--- config.mk ---
export PLATFORM = ihp-sg13g2
export DESIGN_NAME = alu_arbiter_flat
export DESIGN_NICKNAME = d
export VERILOG_FILES = /design/src/rtl/alu_arbiter_if.sv /design/src/rtl/alu_arbiter.sv /design/src/flat_wrapper.sv
export SDC_FILE = /design/constraint.sdc
export NUM_CORES = 1
export LEC_CHECK = 0
export ABC_AREA = 1
export CORE_MARGIN = 20
export CORE_UTILIZATION = 45
export CTS_CLUSTER_DIAMETER = 50
export DETAILED_ROUTE_END_ITERATION = 12
export DONT_BUFFER_PORTS = 1
export HOLD_SLACK_MARGIN = 0.02
export REMOVE_ABC_BUFFERS = 1
export SYNTH_ARGS = -nofsm -noshare
export SYNTH_HDL_FRONTEND = slang
export SYNTH_SLANG_ARGS = --single-unit
--- constraint.sdc ---
create_clock -name clk -period 1.3 [get_ports clk]
set_input_delay 0.065 -clock clk [delete_from_list [all_inputs] [get_ports clk]]
set_output_delay 0.065 -clock clk [all_outputs]
set_load 0.02 [all_outputs]
--- src/rtl/alu_arbiter_if.sv ---
// alu_arbiter_if: requester-side request/response bundle of alu_arbiter
interface alu_arbiter_if #(
  parameter int NUM_REQ = 4,
  parameter int WIDTH = 16
);
  logic [NUM_REQ-1:0] req_valid;
  logic [NUM_REQ-1:0] req_ready;
  logic [NUM_REQ-1:0] rsp_valid;
  logic [NUM_REQ*WIDTH-1:0] req_a;
  logic [NUM_REQ*WIDTH-1:0] req_b;
  logic [NUM_REQ*4-1:0] req_fun;
  logic [WIDTH-1:0] rsp_data;
  logic rsp_err;
  modport master (
    output req_valid, req_a, req_b, req_fun,
    input req_ready, rsp_valid, rsp_data, rsp_err
  );
  modport slave (
    input req_valid, req_a, req_b, req_fun,
    output req_ready, rsp_valid, rsp_data, rsp_err
  );
endinterface

--- src/rtl/alu_arbiter.sv ---
// alu_arbiter: round-robin sequencer sharing one ALU among NUM_REQ requesters.
// Defining ALU_ARB_TIMEOUT_EN adds a WAIT-state timeout that aborts with rsp_err.
module alu_arbiter #(
  parameter int NUM_REQ = 4,
  parameter int WIDTH = 16,
  parameter int TIMEOUT = 15
) (
  input logic clk,
  input logic RST,
  alu_arbiter_if.slave bus,
  output logic busy,
  output logic [WIDTH-1:0] alu_a,
  output logic [WIDTH-1:0] alu_b,
  output logic [3:0] alu_fun,
  output logic alu_enable,
  input logic [WIDTH-1:0] alu_out,
  input logic alu_out_valid
);
  localparam int IW = $clog2(NUM_REQ);
  typedef enum logic [1:0] {IDLE, ISSUE, WAIT, RESP} state_t;
  state_t state;
  logic [IW-1:0] ptr, owner, gnt, idx;
  logic found;
  logic [WIDTH-1:0] sel_a, sel_b;
  logic [3:0] sel_fun;
  logic [NUM_REQ-1:0] own_oh;
  // first set request bit searching upward from ptr+1, wrapping
  always_comb begin
    gnt = ptr;
    idx = '0;
    found = 1'b0;
    for (int k = 1; k <= NUM_REQ; k++) begin
      idx = IW'((int'(ptr) + k) % NUM_REQ);
      if (!found && bus.req_valid[idx]) begin
        found = 1'b1;
        gnt = idx;
      end
    end
  end
  always_comb begin
    sel_a = '0;
    sel_b = '0;
    sel_fun = '0;
    for (int i = 0; i < NUM_REQ; i++)
      if (IW'(i) == gnt) begin
        sel_a = bus.req_a[i*WIDTH +: WIDTH];
        sel_b = bus.req_b[i*WIDTH +: WIDTH];
        sel_fun = bus.req_fun[i*4 +: 4];
      end
  end
  assign own_oh = {{(NUM_REQ-1){1'b0}}, 1'b1} << owner;
  assign bus.req_ready = (state == IDLE && found && !RST) ? {{(NUM_REQ-1){1'b0}}, 1'b1} << gnt : '0;
  assign busy = state != IDLE;
`ifdef ALU_ARB_TIMEOUT_EN
  localparam int CW = $clog2(TIMEOUT + 1);
  logic [CW-1:0] cnt;
  logic err, expired;
  assign expired = cnt == CW'(TIMEOUT - 1);
  assign bus.rsp_err = err;
`else
  assign bus.rsp_err = 1'b0;
`endif
  always_ff @(posedge clk or posedge RST)
    if (RST) begin
      state <= IDLE;
      ptr <= IW'(NUM_REQ - 1);
      owner <= '0;
      alu_a <= '0;
      alu_b <= '0;
      alu_fun <= '0;
      alu_enable <= 1'b0;
      bus.rsp_valid <= '0;
      bus.rsp_data <= '0;
`ifdef ALU_ARB_TIMEOUT_EN
      cnt <= '0;
      err <= 1'b0;
`endif
    end else begin
      alu_enable <= 1'b0;
      bus.rsp_valid <= '0;
      case (state)
        IDLE:
          if (found) begin
            alu_a <= sel_a;
            alu_b <= sel_b;
            alu_fun <= sel_fun;
            owner <= gnt;
            alu_enable <= 1'b1;
            state <= ISSUE;
          end
        ISSUE: begin
          state <= WAIT;
`ifdef ALU_ARB_TIMEOUT_EN
          cnt <= '0;
`endif
        end
        WAIT:
          if (alu_out_valid) begin
            bus.rsp_data <= alu_out;
            bus.rsp_valid <= own_oh;
            state <= RESP;
`ifdef ALU_ARB_TIMEOUT_EN
            err <= 1'b0;
          end else if (expired) begin
            bus.rsp_data <= '0;
            bus.rsp_valid <= own_oh;
            err <= 1'b1;
            state <= RESP;
          end else begin
            cnt <= cnt + 1'b1;
`endif
          end
        default: begin
          ptr <= owner;
          state <= IDLE;
        end
      endcase
    end
endmodule
--- src/flat_wrapper.sv ---
// flat-port wrapper written by rule: the top's interface ports become plain ports
module alu_arbiter_flat 
#(
  parameter int NUM_REQ = 4,
  parameter int WIDTH = 16,
  parameter int TIMEOUT = 15
)
  (clk, RST, busy, alu_a, alu_b, alu_fun, alu_enable, alu_out, alu_out_valid, bus_req_valid, bus_req_a, bus_req_b, bus_req_fun, bus_req_ready, bus_rsp_valid, bus_rsp_data, bus_rsp_err);
  alu_arbiter_if #(.NUM_REQ(NUM_REQ), .WIDTH(WIDTH)) bus_i ();
  input logic clk;
  input logic RST;
  output logic busy;
  output logic [WIDTH-1:0] alu_a;
  output logic [WIDTH-1:0] alu_b;
  output logic [3:0] alu_fun;
  output logic alu_enable;
  input logic [WIDTH-1:0] alu_out;
  input logic alu_out_valid;
  input wire logic [$bits(bus_i.req_valid)-1:0] bus_req_valid;
  input wire logic [$bits(bus_i.req_a)-1:0] bus_req_a;
  input wire logic [$bits(bus_i.req_b)-1:0] bus_req_b;
  input wire logic [$bits(bus_i.req_fun)-1:0] bus_req_fun;
  output wire logic [$bits(bus_i.req_ready)-1:0] bus_req_ready;
  output wire logic [$bits(bus_i.rsp_valid)-1:0] bus_rsp_valid;
  output wire logic [$bits(bus_i.rsp_data)-1:0] bus_rsp_data;
  output wire logic [$bits(bus_i.rsp_err)-1:0] bus_rsp_err;
  assign bus_i.req_valid = bus_req_valid;
  assign bus_i.req_a = bus_req_a;
  assign bus_i.req_b = bus_req_b;
  assign bus_i.req_fun = bus_req_fun;
  assign bus_req_ready = bus_i.req_ready;
  assign bus_rsp_valid = bus_i.rsp_valid;
  assign bus_rsp_data = bus_i.rsp_data;
  assign bus_rsp_err = bus_i.rsp_err;
  alu_arbiter #(.NUM_REQ(NUM_REQ), .WIDTH(WIDTH), .TIMEOUT(TIMEOUT)) u_core (.clk(clk), .RST(RST), .bus(bus_i), .busy(busy), .alu_a(alu_a), .alu_b(alu_b), .alu_fun(alu_fun), .alu_enable(alu_enable), .alu_out(alu_out), .alu_out_valid(alu_out_valid));
endmodule
== Word level (Yosys, flattened, before mapping) ==
Cells that the tools add are included.
Operators by class
  add/sub/neg operators: 4
  magnitude comparators: 4
  eq/ne operators: 7
  shift operators: 2
  muxes and demuxes: 36
  reduce and logical (&&, ||, !) cells: 16
Operator list (count)
  2-to-1 mux 16 bit: 8
  2-to-1 mux 4 bit: 7
  < comparator 2 x 3 -> 1 bit (second input constant): 4
  2-to-1 mux 2 bit: 6
  2-to-1 mux 1 bit: 10
  binary-select mux 1 bit (select 2 bit): 4
  left shift 1 x 2 -> 4 bit (first input constant): 2
  case mux 2 bit (3 select lines): 1
  AND reduction 2 bit: 3
  logical AND 1 bit: 5
  adder 2 x 1 -> 2 bit (second input constant): 2
  adder 2 bit (second input constant): 2
  equality test 2 bit (first input constant): 2
  zero test 1 bit: 4
  zero test 2 bit: 2
  OR reduction 3 bit: 1
  equality test 1 x 2 -> 1 bit (first input constant): 1
  equality test 2 x 1 -> 1 bit (second input constant): 1
  equality test 2 bit (second input constant): 1
  != test 2 x 1 -> 1 bit (second input constant): 1
  != test 2 bit (second input constant): 1
  nonzero test 2 bit: 1
Word-level totals
  register bits after elaboration: 63
  input port bits: 167
  output and inout bits: 63
  logic and storage cells: 78

== Longest topological paths before layout ==
Gate-level depths: netlist of the first run.
  depth in word-level cells: 18
  gate-level depth with buffers: 18
  mapped depth without buffers: 14

== Worst setup path after synthesis of the first run ==
Ideal clock, no wire load.
  path kind: input port to output port
  start point: input port RST
  end point: output port bus_req_ready[0]
  arrival: 1570 ps
  required time: 1235 ps
  path slack: -335 ps
  cell stages on the path: 3
  path buffers: 0
  cell sequence: inv_1 nand2_1 nor3_1
Between the ends
  word-level cells in the longest chain between the ends: 3
Ends and longest elaborated chain
  start, declared: RTL line flat_wrapper.sv:11  | input logic RST;
  zero test 1 bit: RTL line alu_arbiter.sv:52  | assign bus.req_ready = (state == IDLE && found && !RST) ? {{(NUM_REQ-1){1'b0}}, 1'b1} << gnt : '0;
  logical AND 1 bit: RTL line alu_arbiter.sv:52
  2-to-1 mux 4 bit: RTL line alu_arbiter.sv:52
  end, declared: RTL line flat_wrapper.sv:23  | output wire logic [$bits(bus_i.req_ready)-1:0] bus_req_ready;
Every way passes these cells.

== Final worst setup path of the first run ==
  start point: register u_core.ptr[0]
  end point: output port bus_req_ready[1]
Between the ends
  word-level cells in the longest chain between the ends: 16
  elaborated cells on any way between the ends: 30
  those cells by class: 4 x add/sub; 1 x shift; 17 x mux; 8 x reduce/logical
Ends and longest elaborated chain
  start, declared: RTL line alu_arbiter.sv:22  | logic [IW-1:0] ptr, owner, gnt, idx;
  start signal, assigned: RTL line alu_arbiter.sv:66  | ptr <= IW'(NUM_REQ - 1);
  start signal, assigned: RTL line alu_arbiter.sv:114  | ptr <= owner;
  adder 2 x 1 -> 2 bit: RTL line alu_arbiter.sv:33  | idx = IW'((int'(ptr) + k) % NUM_REQ);
  binary-select mux 1 bit (select 2 bit): RTL line alu_arbiter.sv:34  | if (!found && bus.req_valid[idx]) begin
  2-to-1 mux 1 bit (implied by the code): RTL line alu_arbiter.sv:34
  2-to-1 mux 1 bit: RTL line alu_arbiter.sv:34
  zero test 1 bit: RTL line alu_arbiter.sv:34
  logical AND 1 bit: RTL line alu_arbiter.sv:34
  2-to-1 mux 1 bit: RTL line alu_arbiter.sv:34
  zero test 1 bit: RTL line alu_arbiter.sv:34
  logical AND 1 bit: RTL line alu_arbiter.sv:34
  2-to-1 mux 1 bit: RTL line alu_arbiter.sv:34
  zero test 1 bit: RTL line alu_arbiter.sv:34
  logical AND 1 bit: RTL line alu_arbiter.sv:34
  2-to-1 mux 1 bit: RTL line alu_arbiter.sv:34
  logical AND 1 bit (2 in a row): RTL line alu_arbiter.sv:52
  2-to-1 mux 4 bit *: RTL line alu_arbiter.sv:52
Mark *: on every way between the ends. The rest lies on a longest branch, timed or not. The select of a mux whose other input is x is not followed.

==> results by group, run 1 <==
Critical path
  – Max stage delay on crit path: 220 ps
  – Worst Reg2Reg Path Length in Cells: 16
  – Reg2reg start: u_core.ptr[0]
  – RR Endpoint: u_core.alu_b[12]
  – CP startpoint kind: flop
  – CP most frequent cell: nand2_2
  – Slowest library cell on the worst path: dfrbpq_2
  – Critical Path RT: 1240 ps
  – Critical path capture point type: primary output
  – CP Cell Sequence: buf_2 -> nand2_2 -> nand2_2 -> buf_1 -> nor2_2 -> inv_1 -> a21oi_2 -> buf_1 -> nand2_2 -> nand2_2 -> buf_8 -> inv_2 -> nand2_2 -> nor3_2 -> buf_2
  – FF-to-FF setup slack: -400 ps
  – Crit path kind: flop to primary output
  – Worst Path Arrival: 1670 ps
  – Origin of the worst setup path: u_core.ptr[0]
  – Critical path peak fanout: 6

Worst hold path
  – Worst Hold Endpoint: u_core.alu_fun[2]
  – Hold Path Class: input pin to flop
  – Hold Crit Start: bus_req_fun[10]
  – Hold depth: 4

STA
  – Slew Limit Fails: 0
  – Slew HR: 90.5%
  – Final Setup Violations: 43
  – Post-Route Skew: 4.84 ps
  – RSZ-0062 raised after global routing: yes
  – Final min period: 1740 ps
  – Final Hold Vio Count: 0
  – Crit share post-route: 134%
  – Worst-margin pin slew: 239 ps
  – Pins over their fanout limit: 1
  – Worst hold slack: 20.7 ps
  – Highest clock rate: 0.575 GHz
  – Final WS setup: -439 ps

GRT
  – GR Overflow Total: 0
  – Initial antenna violation count: 0
  – Pin count of the biggest net entering global routing: 17
  – First-pass GRT wire length: 36,800 µm
  – Tot GR Track Use: 12.1%
  – Vias in the first global route: 4,555

Final layout
  – Multi-input logic area: 4010 µm²
  – Layout fillers: 609
  – Storage cell area: 3090 µm²
  – Layout net count: 951
  – ANT cells: 0
  – Layout area overhead: 65.4%
  – Final Core Density: 76.7%
  – Share of layout cells above drive strength 1: 29.8%

Run status
  – Failing checks: fanout limit, setup timing
  – Outcome: finished with violations

Place
  – Place WS: -308 ps
  – I/O Buffers: 0
  – Final GP Congestion: 0.602
  – Detailed placement HPWL: 16,700 µm

Detailed routing
  – Vias per inst: 6.44
  – Routed WL: 28,500 µm
  – DRC violations left: 0
  – Avg WL per Cell: 36.4 µm
  – Vias: 5,040
  – Routed Antenna Nets: 0
  – Initial DRC Count: 430
  – DR pass1 iterations: 5

Clock tree
  – Root Buffer: buf_4
  – Clock network latency to the later pin of the worst-skew pair: 330 ps
  – CTS Buf Count: 17
  – CTS tree: done
  – Clock buffer depth: 2
  – Clock transition at the registers of the reported paths: 30 ps
  – Clock Sinks: 63
  – Clock H-tree levels: 4

Yosys
  – Syn Area/Cell: 14.6 µm²
  – Synth warn: 1
  – Flops & latches, synth: 63
  – Synth unique cells: 28
  – Register area share after synthesis: 41.6%
  – Synthesized cell area: 7410 µm²
  – Mapped Cells: 508

Floorplanning
  – Die W: 168 µm
  – IO Pins: 230
  – Initial Util: 46.4%
  – Die Y: 168 µm
  – Well Taps: 0
  – # rows: 33
  – Core area: 16,000 µm²
  – Die area: 28,300 µm²

Flow run
  – Max Cap Violations: 0
per-layer routing:
layer | vias up | track usage [%] | routed length [µm]
Metal5 | - | 0 | 0
Metal4 | 0 | 1.19 | 3260
Metal3 | 397 | 15.0 | 9710
Metal2 | 2381 | 34.6 | 15500
Metal1 | 2262 | - | -
layout make-up:
type	instances	area share (%)
clock buffers	17	3.20
clock inverters	1	0.0444
tie cells	1	0.0592
flip-flops and latches	63	25.2
repair buffers	296	38.2
multi-input cells	394	32.7
inverters	11	0.577
logic make-up after synthesis:
family,Yosys count,synth area share [%]
xor+xnor,3,0.587
buf+inv,50,7.83
other cells,1,0.0979
compound gates,17,2.18
simple gates,358,43.8
flops,63,41.6
mux,16,3.92
cells in the mapped netlist, drive strengths merged:
master	count	area share (%)
nand3	110	13
nor2b	100	14
nand2	64	6.6
dfrbpq	63	42
buf	39	6.9
nor2	38	3.9
nand2b	37	4.6
mux2	16	3.9
a21oi	12	1.5
inv	11	0.93
nor3	7	0.86
o21ai	4	0.49
xnor2	3	0.59
a22oi	1	0.15
nand3b	1	0.17
nand4	1	0.15
tielo	1	0.098
per-stage QoR:
stage	std cells	area (µm²)	setup TNS, ps
2_1_floorplan	469	6900	-60170
3_3_place_gp	572	8160	-8060
3_5_place_dp	572	8160	-11260
4_1_cts	741	11300	-12700
5_1_grt	783	12300	-18520
6_report	783	12300	-13750
how the worst max path moves through the flow:
stage / to / slack (ps) / depth (start not counted)
floorplan: u_core.alu_b[14] / -1410 / 12
global placement: u_core.alu_b[1] / -230 / 14
detailed placement: u_core.alu_b[11] / -310 / 14
CTS: bus_req_ready[1] / -380 / 11
global route: bus_req_ready[1] / -540 / 15
finish: bus_req_ready[1] / -440 / 15
registers in the layout (all words and copies together), names as in the netlist:
| register | flops |
|---|---|
| u_core.bus.rsp_data | 16 |
| u_core.ptr | 2 |
| u_core.bus.rsp_valid | 4 |
| u_core.alu_a | 16 |
| u_core.state | 2 |
| u_core.alu_enable | 1 |
| u_core.alu_fun | 4 |
| u_core.owner | 2 |
| u_core.alu_b | 16 |
placed cells by master, fill, tap and decap left out:
master and instances:
a21oi_1 3, a21oi_2 9, a22oi_1 1, buf_1 51, buf_16 9, buf_2 31, buf_4 13, buf_8 57
dfrbpq_1 61, dfrbpq_2 2, dlygate4sd3_1 152, inv_1 8, inv_2 3, inv_4 1, mux2_1 16, nand2_1 20
nand2_2 44, nand2b_1 36, nand2b_2 1, nand3_1 110, nand3b_1 1, nand4_1 1, nor2_1 27, nor2_2 11
nor2b_1 51, nor2b_2 49, nor3_1 4, nor3_2 3, o21ai_1 4, tielo 1, xnor2_1 3
worst max-delay path, delay by kind of cell, from the launching register on:
family,cells,cell delay [ps]
compound gates,1,70
buf+inv,7,570
flops,1,220
simple gates,7,470
what timing repair did:
action	in CTS	in global routing
resized for setup	80	75
hold buffers	124	28
hold endpoints to repair	56	28
setup buffers	55	22
endpoints found under the setup margin	43	43
pin swaps	15	25
Power of run 1 is not shown: default switching activity piles up to over one toggle a cycle in this logic, so the estimate is an artifact.
==> run 2, diff against run 1 <==
Settings changed: REMOVE_ABC_BUFFERS 1 to not set, SKIP_LAST_GASP set to 1.
==> run 2 against run 1 <==
The flow still finishes with violations (fanout limit, setup timing). Count of clock-buffer cells in the layout up 14. Wire length fell by 6.1%. Core utilization decreased by 4.0 points. Via count down 7.2%. Clock skew increased by 3.7 ps. Worst setup slack improved by 46 ps. Sequential share of layout area up 1.4 points. Global-route usage barely moved. Design area decreased by 5.2%. Register-to-register slack barely moved. Sequential cell count is the same. First-iteration DRC count is 34% lower.
==> results by group, run 2 (synthesis gave the netlist of run 1 again) <==
Run status
  – Outcome: finished with violations (unchanged)
  – Failing checks: fanout limit, setup timing (unchanged)

Floorplanning
  – Die Y: 168 µm (unchanged)
  – IO Pins: 230 (unchanged)
  – Initial Util: 46.4% (unchanged)
  – Core area: 16,000 µm² (unchanged)
  – Well Taps: 0 (unchanged)
  – Die area: 28,300 µm² (unchanged)
  – # rows: 33 (unchanged)
  – Die W: 168 µm (unchanged)

Detailed routing
  – Metal4 wire len: 2490 µm (was 3260 µm)
  – Avg WL per Cell: 35.1 µm (was 36.4 µm)
  – Vias per inst: 6.14 (was 6.44)
  – Routed Antenna Nets: 0 (unchanged)
  – Routed WL: 26,800 µm (was 28,500 µm)
  – DR pass1 iterations: 4 (was 5)
  – WL Metal2: 13,500 µm (was 15,500 µm)
  – DRC violations left: 0 (unchanged)
  – Vias: 4,679 (was 5,040)
  – DR top layer: Metal5 (was Metal4)
  – Initial DRC Count: 284 (was 430)
  – WL Metal3: 10,700 µm (was 9710 µm)

Yosys
  – Mapped Nets: 675

Place
  – I/O Buffers: 0 (unchanged)
  – Final GP Congestion: 0.621 (was 0.602)
  – Place WS: -260 ps (was -308 ps)
  – Placed instance area: 8070 µm² (was 8160 µm²)
  – Detailed placement HPWL: 16,500 µm (was 16,700 µm)

Critical path
  – Worst Reg2Reg Path Length in Cells: 18 (was 16)
  – Critical path capture point type: flop (was primary output)
  – Buf/Inv on CP: 7 (unchanged)
  – Critical Path RT: 1510 ps (was 1240 ps)
  – Worst Path Arrival: 1910 ps (was 1670 ps)
  – FF-to-FF setup slack: -390 ps (was -400 ps)
  – Slowest library cell on the worst path: dfrbpq_2 (unchanged)
  – Cell family with most CP delay: simple AND/OR/NAND/NOR gates (was buffers and inverters)
  – Critical path peak fanout: 8 (was 6)
  – Reg2reg start: u_core.ptr[0] (unchanged)
  – Max stage delay on crit path: 240 ps (was 220 ps)
  – CP startpoint kind: flop (unchanged)
  – RR Endpoint: u_core.alu_a[10] (was u_core.alu_b[12])
  – Worst setup endpoint: u_core.alu_a[10] (was bus_req_ready[1])
  – Crit path kind: flop to flop (was flop to primary output)
  – Origin of the worst setup path: u_core.ptr[0] (unchanged)
  – Crit. path cell count: 18 (was 15)
  – CP Cell Sequence: xnor2_1 -> inv_2 -> nand2_2 -> nand2_2 -> inv_2 -> nand2_2 -> nand2b_2 -> nand3_1 -> buf_4 -> buf_8 -> nand2_2 -> buf_1 -> buf_8 -> buf_8 -> nor2b_2 -> nor2_1 -> nor2b_2 -> nor2b_2 (was buf_2 -> nand2_2 -> nand2_2 -> buf_1 -> nor2_2 -> inv_1 -> a21oi_2 -> buf_1 -> nand2_2 -> nand2_2 -> buf_8 -> inv_2 -> nand2_2 -> nor3_2 -> buf_2)
  – CP most frequent cell: nand2_2 (unchanged)

Clock tree
  – CTS Buf Count: 17 (unchanged)
  – CTS tree: done (unchanged)
  – Clock transition at the registers of the reported paths: 30 ps (about the same)
  – Clock buffer depth: 2 (unchanged)
  – Root Buffer: buf_4 (unchanged)
  – Clock H-tree levels: 4 (unchanged)
  – Clock Sinks: 63 (unchanged)
  – Clock network latency to the later pin of the worst-skew pair: 330 ps (about the same)

GRT
  – Tot GR Track Use: 12.1% (about the same)
  – Pin count of the biggest net entering global routing: 17 (unchanged)
  – Initial antenna violation count: 0 (unchanged)
  – Vias in the first global route: 4,477 (was 4,555)
  – GR Overflow Total: 0 (unchanged)
  – First-pass GRT wire length: 36,800 µm (about the same)

Final layout
  – Share of layout cells above drive strength 1: 23.5% (was 29.8%)
  – Commonest non-fill, non-tap cell in the layout: dlygate4sd3_1 (unchanged)
  – Commonest non-fill, non-tap cells in the layout: 140 x dlygate4sd3_1, 110 x nand3_1, 68 x buf_1 (was 152 x dlygate4sd3_1, 110 x nand3_1, 61 x dfrbpq_1)
  – Multi-input logic area: 3910 µm² (was 4010 µm²)
  – Post-Layout Inst Area: 11,600 µm² (was 12,300 µm²)
  – Layout fillers: 656 (was 609)
  – Top Registers: u_core.alu_a: 16 flops, u_core.alu_b: 16 flops, u_core.bus.rsp_data: 16 flops (unchanged)
  – ANT cells: 0 (unchanged)
  – Layout area overhead: 56.7% (was 65.4%)
  – Layout net count: 916 (was 951)
  – Storage cell area: 3090 µm² (unchanged)

STA
  – Slew Limit Fails: 0 (unchanged)
  – Worst-margin pin slew: 490 ps (was 239 ps)
  – Post-Route Skew: 8.52 ps (was 4.84 ps)
  – Final Setup Violations: 41 (was 43)
  – Highest clock rate: 0.591 GHz (was 0.575 GHz)
  – Final WS setup: -393 ps (was -439 ps)
  – Final min period: 1690 ps (was 1740 ps)
  – Final Hold Vio Count: 0 (unchanged)
  – Slew HR: 80.5% (was 90.5%)
  – Pins over their fanout limit: 1 (unchanged)
  – RSZ-0062 raised after global routing: yes (unchanged)
  – Crit share post-route: 130% (was 134%)
  – Worst hold slack: 11.4 ps (was 20.7 ps)

Worst hold path
  – Hold Path Class: input pin to flop (unchanged)

Flow run
  – Max Cap Violations: 0 (unchanged)
[run 2: changes by cell type in the layout (fill, tap and decap cells not counted), moves of 4 or more]
cell / change
dlygate4sd3_1: -12
nor2b_1: +8
nand2_1: +14
nor2_1: +4
nand2_2: -14
buf_1: +17
buf_8: -7
nor2b_2: -8
nor2_2: -4
buf_2: -13
[run 2: worst reg2reg max path, stage by stage, from the launching register on]
cell	delay [ps]
dfrbpq_2	240
xnor2_1	170
inv_2	60
nand2_2	30
nand2_2	60
inv_2	40
nand2_2	50
nand2b_2	30
nand3_1	110
buf_4	130
buf_8	80
nand2_2	50
buf_1	90
buf_8	80
buf_8	90
nor2b_2	40
nor2_1	80
nor2b_2	130
nor2b_2	30
[run 2: timing repair]
action,CTS,global route
gates resized for setup,70,9
endpoints found under the hold margin,52,16
hold buffers,124,16
setup endpoints to repair,41,42
setup buffers,28,8
cloned,0,0
pin swaps,11,8
[run 2: per-stage QoR]
step	utilization [%]	TNS, ps	cells
after floorplan	-	-1050	508
after global placement	50.5	-6120	561
after detailed placement	50.5	-8830	561
after CTS	70.4	-12220	740
after global routing	72.7	-18510	762
final	72.7	-13240	762
[run 2: worst min-delay path by stage]
stage                                          to  slack (ps)     startpoint  cells past startpoint
final                             u_core.alu_b[0]          10  bus_req_b[48]                      4
after CTS                         u_core.alu_b[6]         -30  bus_req_b[22]                      4
after global routing              u_core.alu_a[7]          20  bus_req_a[39]                      4
after floorplan            u_core.bus.rsp_data[4]         200     alu_out[4]                      1
after global placement    u_core.bus.rsp_data[14]         200    alu_out[14]                      1
after detailed placement   u_core.bus.rsp_data[2]         200     alu_out[2]                      1
[run 2: cell type report]
class | count | share of cell area, %
tie | 1 | 0.0625
clock buffer | 31 | 4.25
timing repair buffer | 261 | 34.8
sequential | 63 | 26.6
clock inverter | 1 | 0.0468
inverter | 11 | 0.609
multi-input combinational | 394 | 33.6
[run 2: routing by layer]
| metal | vias to the layer above | GRT usage, % |
|---|---|---|
| Metal1 | 2205 | - |
| Metal2 | 2165 | 31.5 |
| Metal4 | 4 | 1.87 |
| Metal3 | 305 | 16.9 |
| Metal5 | - | 0 |
Power of run 2 is left out for the same reason.
==> run 3, diff against run 2 <==
Settings changed: ABC_AREA 1 to 0.
==> run 3 against run 2 <==
Worst hold slack improved by 85 ps. Critical endpoint is now bus_req_ready[0]. The run still ends with fanout limit, setup timing unresolved. Via count fell by 15%. Design area fell by 12%. Global-route usage fell by 1.3 points. Non-clock buffer count fell by 17. First-iteration DRC count rose by 43%. Sequential share of layout area rose by 3.6 points. Synthesized cell count fell by 30%. Clock skew fell by 1.6 ps. Synthesized area fell by 14%. Largest cell class unchanged.
==> results by group, run 3 <==
Detailed routing
  – Metal4 wire len: 2010 µm (was 2490 µm)
  – Vias per inst: 6.72 (was 6.14)
  – Initial DRC Count: 406 (was 284)
  – Vias: 3,961 (was 4,679)
  – DRC violations left: 0 (unchanged)
  – Avg WL per Cell: 40.1 µm (was 35.1 µm)
  – WL Metal2: 11,500 µm (was 13,500 µm)
  – Routed WL: 23,600 µm (was 26,800 µm)
  – WL Metal3: 10,100 µm (was 10,700 µm)
  – Routed Antenna Nets: 0 (unchanged)
  – DR pass1 iterations: 4 (unchanged)

Final layout
  – ANT cells: 0 (unchanged)
  – Top Registers: u_core.alu_a: 16 flops, u_core.alu_b: 16 flops, u_core.bus.rsp_data: 16 flops (unchanged)
  – Commonest non-fill, non-tap cell in the layout: dlygate4sd3_1 (unchanged)
  – Share of layout cells above drive strength 1: 14.4% (was 23.5%)
  – Final Core Density: 76.0% (was 72.7%)
  – Layout fillers: 474 (was 656)
  – Commonest non-fill, non-tap cells in the layout: 161 x dlygate4sd3_1, 61 x dfrbpq_1, 52 x mux2_1 (was 140 x dlygate4sd3_1, 110 x nand3_1, 68 x buf_1)
  – Layout net count: 757 (was 916)
  – Layout area overhead: 60.1% (was 56.7%)

Flow run
  – Max Cap Violations: 0 (unchanged)

Yosys
  – Mapped Cells: 356 (was 508)
  – Synthesized cell area: 6380 µm² (was 7410 µm²)
  – Cell taking the most area after synthesis: dfrbpq_1 (unchanged)
  – Synth unique cells: 29 (was 28)
  – Syn Area/Cell: 17.9 µm² (was 14.6 µm²)
  – Post-synthesis compound-gate area fraction: 16.7% (was 2.18%)
  – Multiplexer share of the synthesized area: 14.8% (was 3.92%)
  – Main combinational cell family by area after synthesis: compound AO/OA/AOI/OAI gates (was simple AND/OR/NAND/NOR gates)
  – Flops & latches, synth: 63 (unchanged)
  – Fraction of post-synthesis cell area in the top cell type by area: 48.4% (was 41.6%)
  – Top cells by area, synth: dfrbpq_1 48%, mux2_1 15%, a221oi_1 8.2% (was dfrbpq_1 42%, nand3_1 13%, nor2b_1 7.8%)
  – Register area share after synthesis: 48.4% (was 41.6%)
  – Post-synthesis xor/xnor area fraction: 0.228% (was 0.587%)
  – Top FF cell, synth: dfrbpq_1 (unchanged)
  – Most common cell in the netlist: dfrbpq_1 (was nand3_1)
  – Synth warn: 1 (unchanged)
  – Simple-Gate Fraction of Synth Area: 10.5% (was 43.8%)
  – Synth cell count leaders: 63 x dfrbpq_1, 52 x mux2_1, 44 x nand2_1 (was 110 x nand3_1, 64 x nor2b_1, 63 x dfrbpq_1)
  – Mapped Nets: 523 (was 675)

Clock tree
  – CTS Buf Count: 17 (unchanged)
  – Clock network latency to the later pin of the worst-skew pair: 330 ps (about the same)
  – Clock Sinks: 63 (unchanged)
  – Clock H-tree levels: 4 (unchanged)
  – CTS tree: done (unchanged)
  – Clock buffer depth: 2 (unchanged)
  – Clock transition at the registers of the reported paths: 30 ps (about the same)
  – Root Buffer: buf_4 (unchanged)

Floorplanning
  – # rows: 30 (was 33)
  – Well Taps: 0 (unchanged)
  – Die Y: 159 µm (was 168 µm)
  – Die W: 159 µm (was 168 µm)
  – Core area: 13,400 µm² (was 16,000 µm²)
  – Die area: 25,300 µm² (was 28,300 µm²)
  – IO Pins: 230 (unchanged)
  – Initial Util: 47.5% (was 46.4%)

Power
  – Peak supply drop: 15,100 µV
  – Pwr Density: 1020 nW/µm²
  – Power Total: 10.4 mW
  – Leak: 331 nW

STA
  – Slew HR: 90.0% (was 80.5%)
  – Final WS setup: -115 ps (was -393 ps)
  – RSZ-0062 raised after global routing: yes (unchanged)
  – Slew Limit Fails: 0 (unchanged)
  – Worst-margin pin slew: 252 ps (was 490 ps)
  – Pins over their fanout limit: 1 (unchanged)
  – Final min period: 1420 ps (was 1690 ps)
  – Final Setup Violations: 38 (was 41)
  – Final Hold Vio Count: 0 (unchanged)
  – Crit share post-route: 109% (was 130%)
  – Setup TNS Final: -1890 ps (was -13,240 ps)
  – Post-Route Skew: 6.94 ps (was 8.52 ps)
  – Highest clock rate: 0.706 GHz (was 0.591 GHz)

Worst hold path
  – Hold Crit Start: bus_req_valid[2] (was bus_req_b[48])
  – Hold depth: 3 (was 4)
  – Hold Path Class: input pin to flop (unchanged)
  – Worst Hold Endpoint: u_core.alu_enable (was u_core.alu_b[0])

Critical path
  – Slowest library cell on the worst path: dfrbpq_2 (unchanged)
  – Critical Path RT: 1240 ps (was 1510 ps)
  – Buf/Inv on CP: 2 (was 7)
  – Worst Reg2Reg Path Length in Cells: 11 (was 18)
  – Critical path capture point type: primary output (was flop)
  – Max stage delay on crit path: 210 ps (was 240 ps)
  – Crit path kind: flop to primary output (was flop to flop)
  – RR Endpoint: u_core.alu_a[13] (was u_core.alu_a[10])
  – FF-to-FF setup slack: -110 ps (was -390 ps)
  – Critical path peak fanout: 6 (was 8)
  – CP Cell Sequence: buf_8 -> nand3b_1 -> a21o_1 -> a21o_1 -> o21ai_1 -> buf_8 -> and3_2 (was xnor2_1 -> inv_2 -> nand2_2 -> nand2_2 -> inv_2 -> nand2_2 -> nand2b_2 -> nand3_1 -> buf_4 -> buf_8 -> nand2_2 -> buf_1 -> buf_8 -> buf_8 -> nor2b_2 -> nor2_1 -> nor2b_2 -> nor2b_2)
  – Reg2reg start: u_core.ptr[0] (unchanged)
  – CP startpoint kind: flop (unchanged)
  – Worst Path Arrival: 1350 ps (was 1910 ps)
  – Cell family with most CP delay: compound AO/OA/AOI/OAI gates (was simple AND/OR/NAND/NOR gates)

GRT
  – Tot GR Track Use: 10.7% (was 12.1%)
  – GR Overflow Total: 0 (unchanged)
  – Vias in the first global route: 3,649 (was 4,477)
  – Initial antenna violation count: 0 (unchanged)
  – Pin count of the biggest net entering global routing: 17 (unchanged)
  – First-pass GRT wire length: 29,400 µm (was 36,800 µm)

Place
  – Final GP Congestion: 0.639 (was 0.621)
  – Place WS: -61.1 ps (was -260 ps)
  – I/O Buffers: 0 (unchanged)
  – Detailed placement HPWL: 14,200 µm (was 16,500 µm)

Run status
  – Outcome: finished with violations (unchanged)
  – Failing checks: fanout limit, setup timing (unchanged)
==> run 3: tightest hold or removal path: stages <==
cell and delay [ps]:
nor2_1 60, or2_1 110, inv_1 130
==> run 3: power by group <==
part	internal, mW	switching (mW)
registers	3.93	0.979
clock network	0.928	0.539
logic	2.19	1.88
total	7.05	3.39
==> run 3: what timing repair did <==
item                                    in CTS  in global routing
hold endpoints to repair                    55                 36
pin swaps                                   10                 27
setup buffers                               14                  5
gates resized for setup                     22                 43
hold buffers                               101                 60
endpoints found under the setup margin      31                 40
==> run 3: area by class of cell <==
class | instances | area, µm² | share of cell area [%]
Tie cell | 1 | 7.26 | 0.0710
Multi-Input combinational cell | 220 | 2770 | 27.1
Sequential cell | 63 | 3090 | 30.2
Inverter | 43 | 236 | 2.31
Clock inverter | 1 | 5.44 | 0.0533
Timing Repair Buffer | 244 | 3720 | 36.4
Clock buffer | 17 | 392 | 3.84
==> run 3: cell families (layout without fill, tap and decap cells) <==
kind of cell | after synthesis | in the layout
compound gates | 88 | 88
xor+xnor | 1 | 1
buf+inv | 72 | 305
flops | 63 | 63
mux | 52 | 52
other cells | 1 | 1
simple gates | 79 | 79
==> run 3: stage by stage <==
step | area (µm²) | cells | hold WS, ps
global route | 10200 | 589 | 108
floorplan | 6380 | 356 | 196
finish | 10200 | 589 | 96.2
detailed placement | 6640 | 392 | 200
CTS | 8940 | 524 | -66.3
global placement | 6640 | 392 | 204
==> run 3: per-layer routing <==
layer / part of all wire (%) / global-route usage, % / vias to the layer above
Metal2: 49 / 27.1 / 1912
Metal1: - / - / 1803
Metal4: 8.5 / 0.196 / 2
Metal3: 43 / 16.8 / 244
Metal5: 0 / 0 / -
==> run 3: worst max path at each step <==
stage                       start          endpoint  slack, ps  depth (start not counted)
floorplan           u_core.ptr[1]   u_core.alu_a[0]        190                          9
global placement    u_core.ptr[1]   u_core.alu_a[1]         20                          9
detailed placement  u_core.ptr[0]  u_core.alu_a[10]        -60                          8
CTS                 u_core.ptr[0]  bus_req_ready[0]       -110                          7
global route        u_core.ptr[0]  bus_req_ready[1]       -180                          7
finish              u_core.ptr[0]  bus_req_ready[0]       -120                          7
Power figures use the tool's default switching activity.
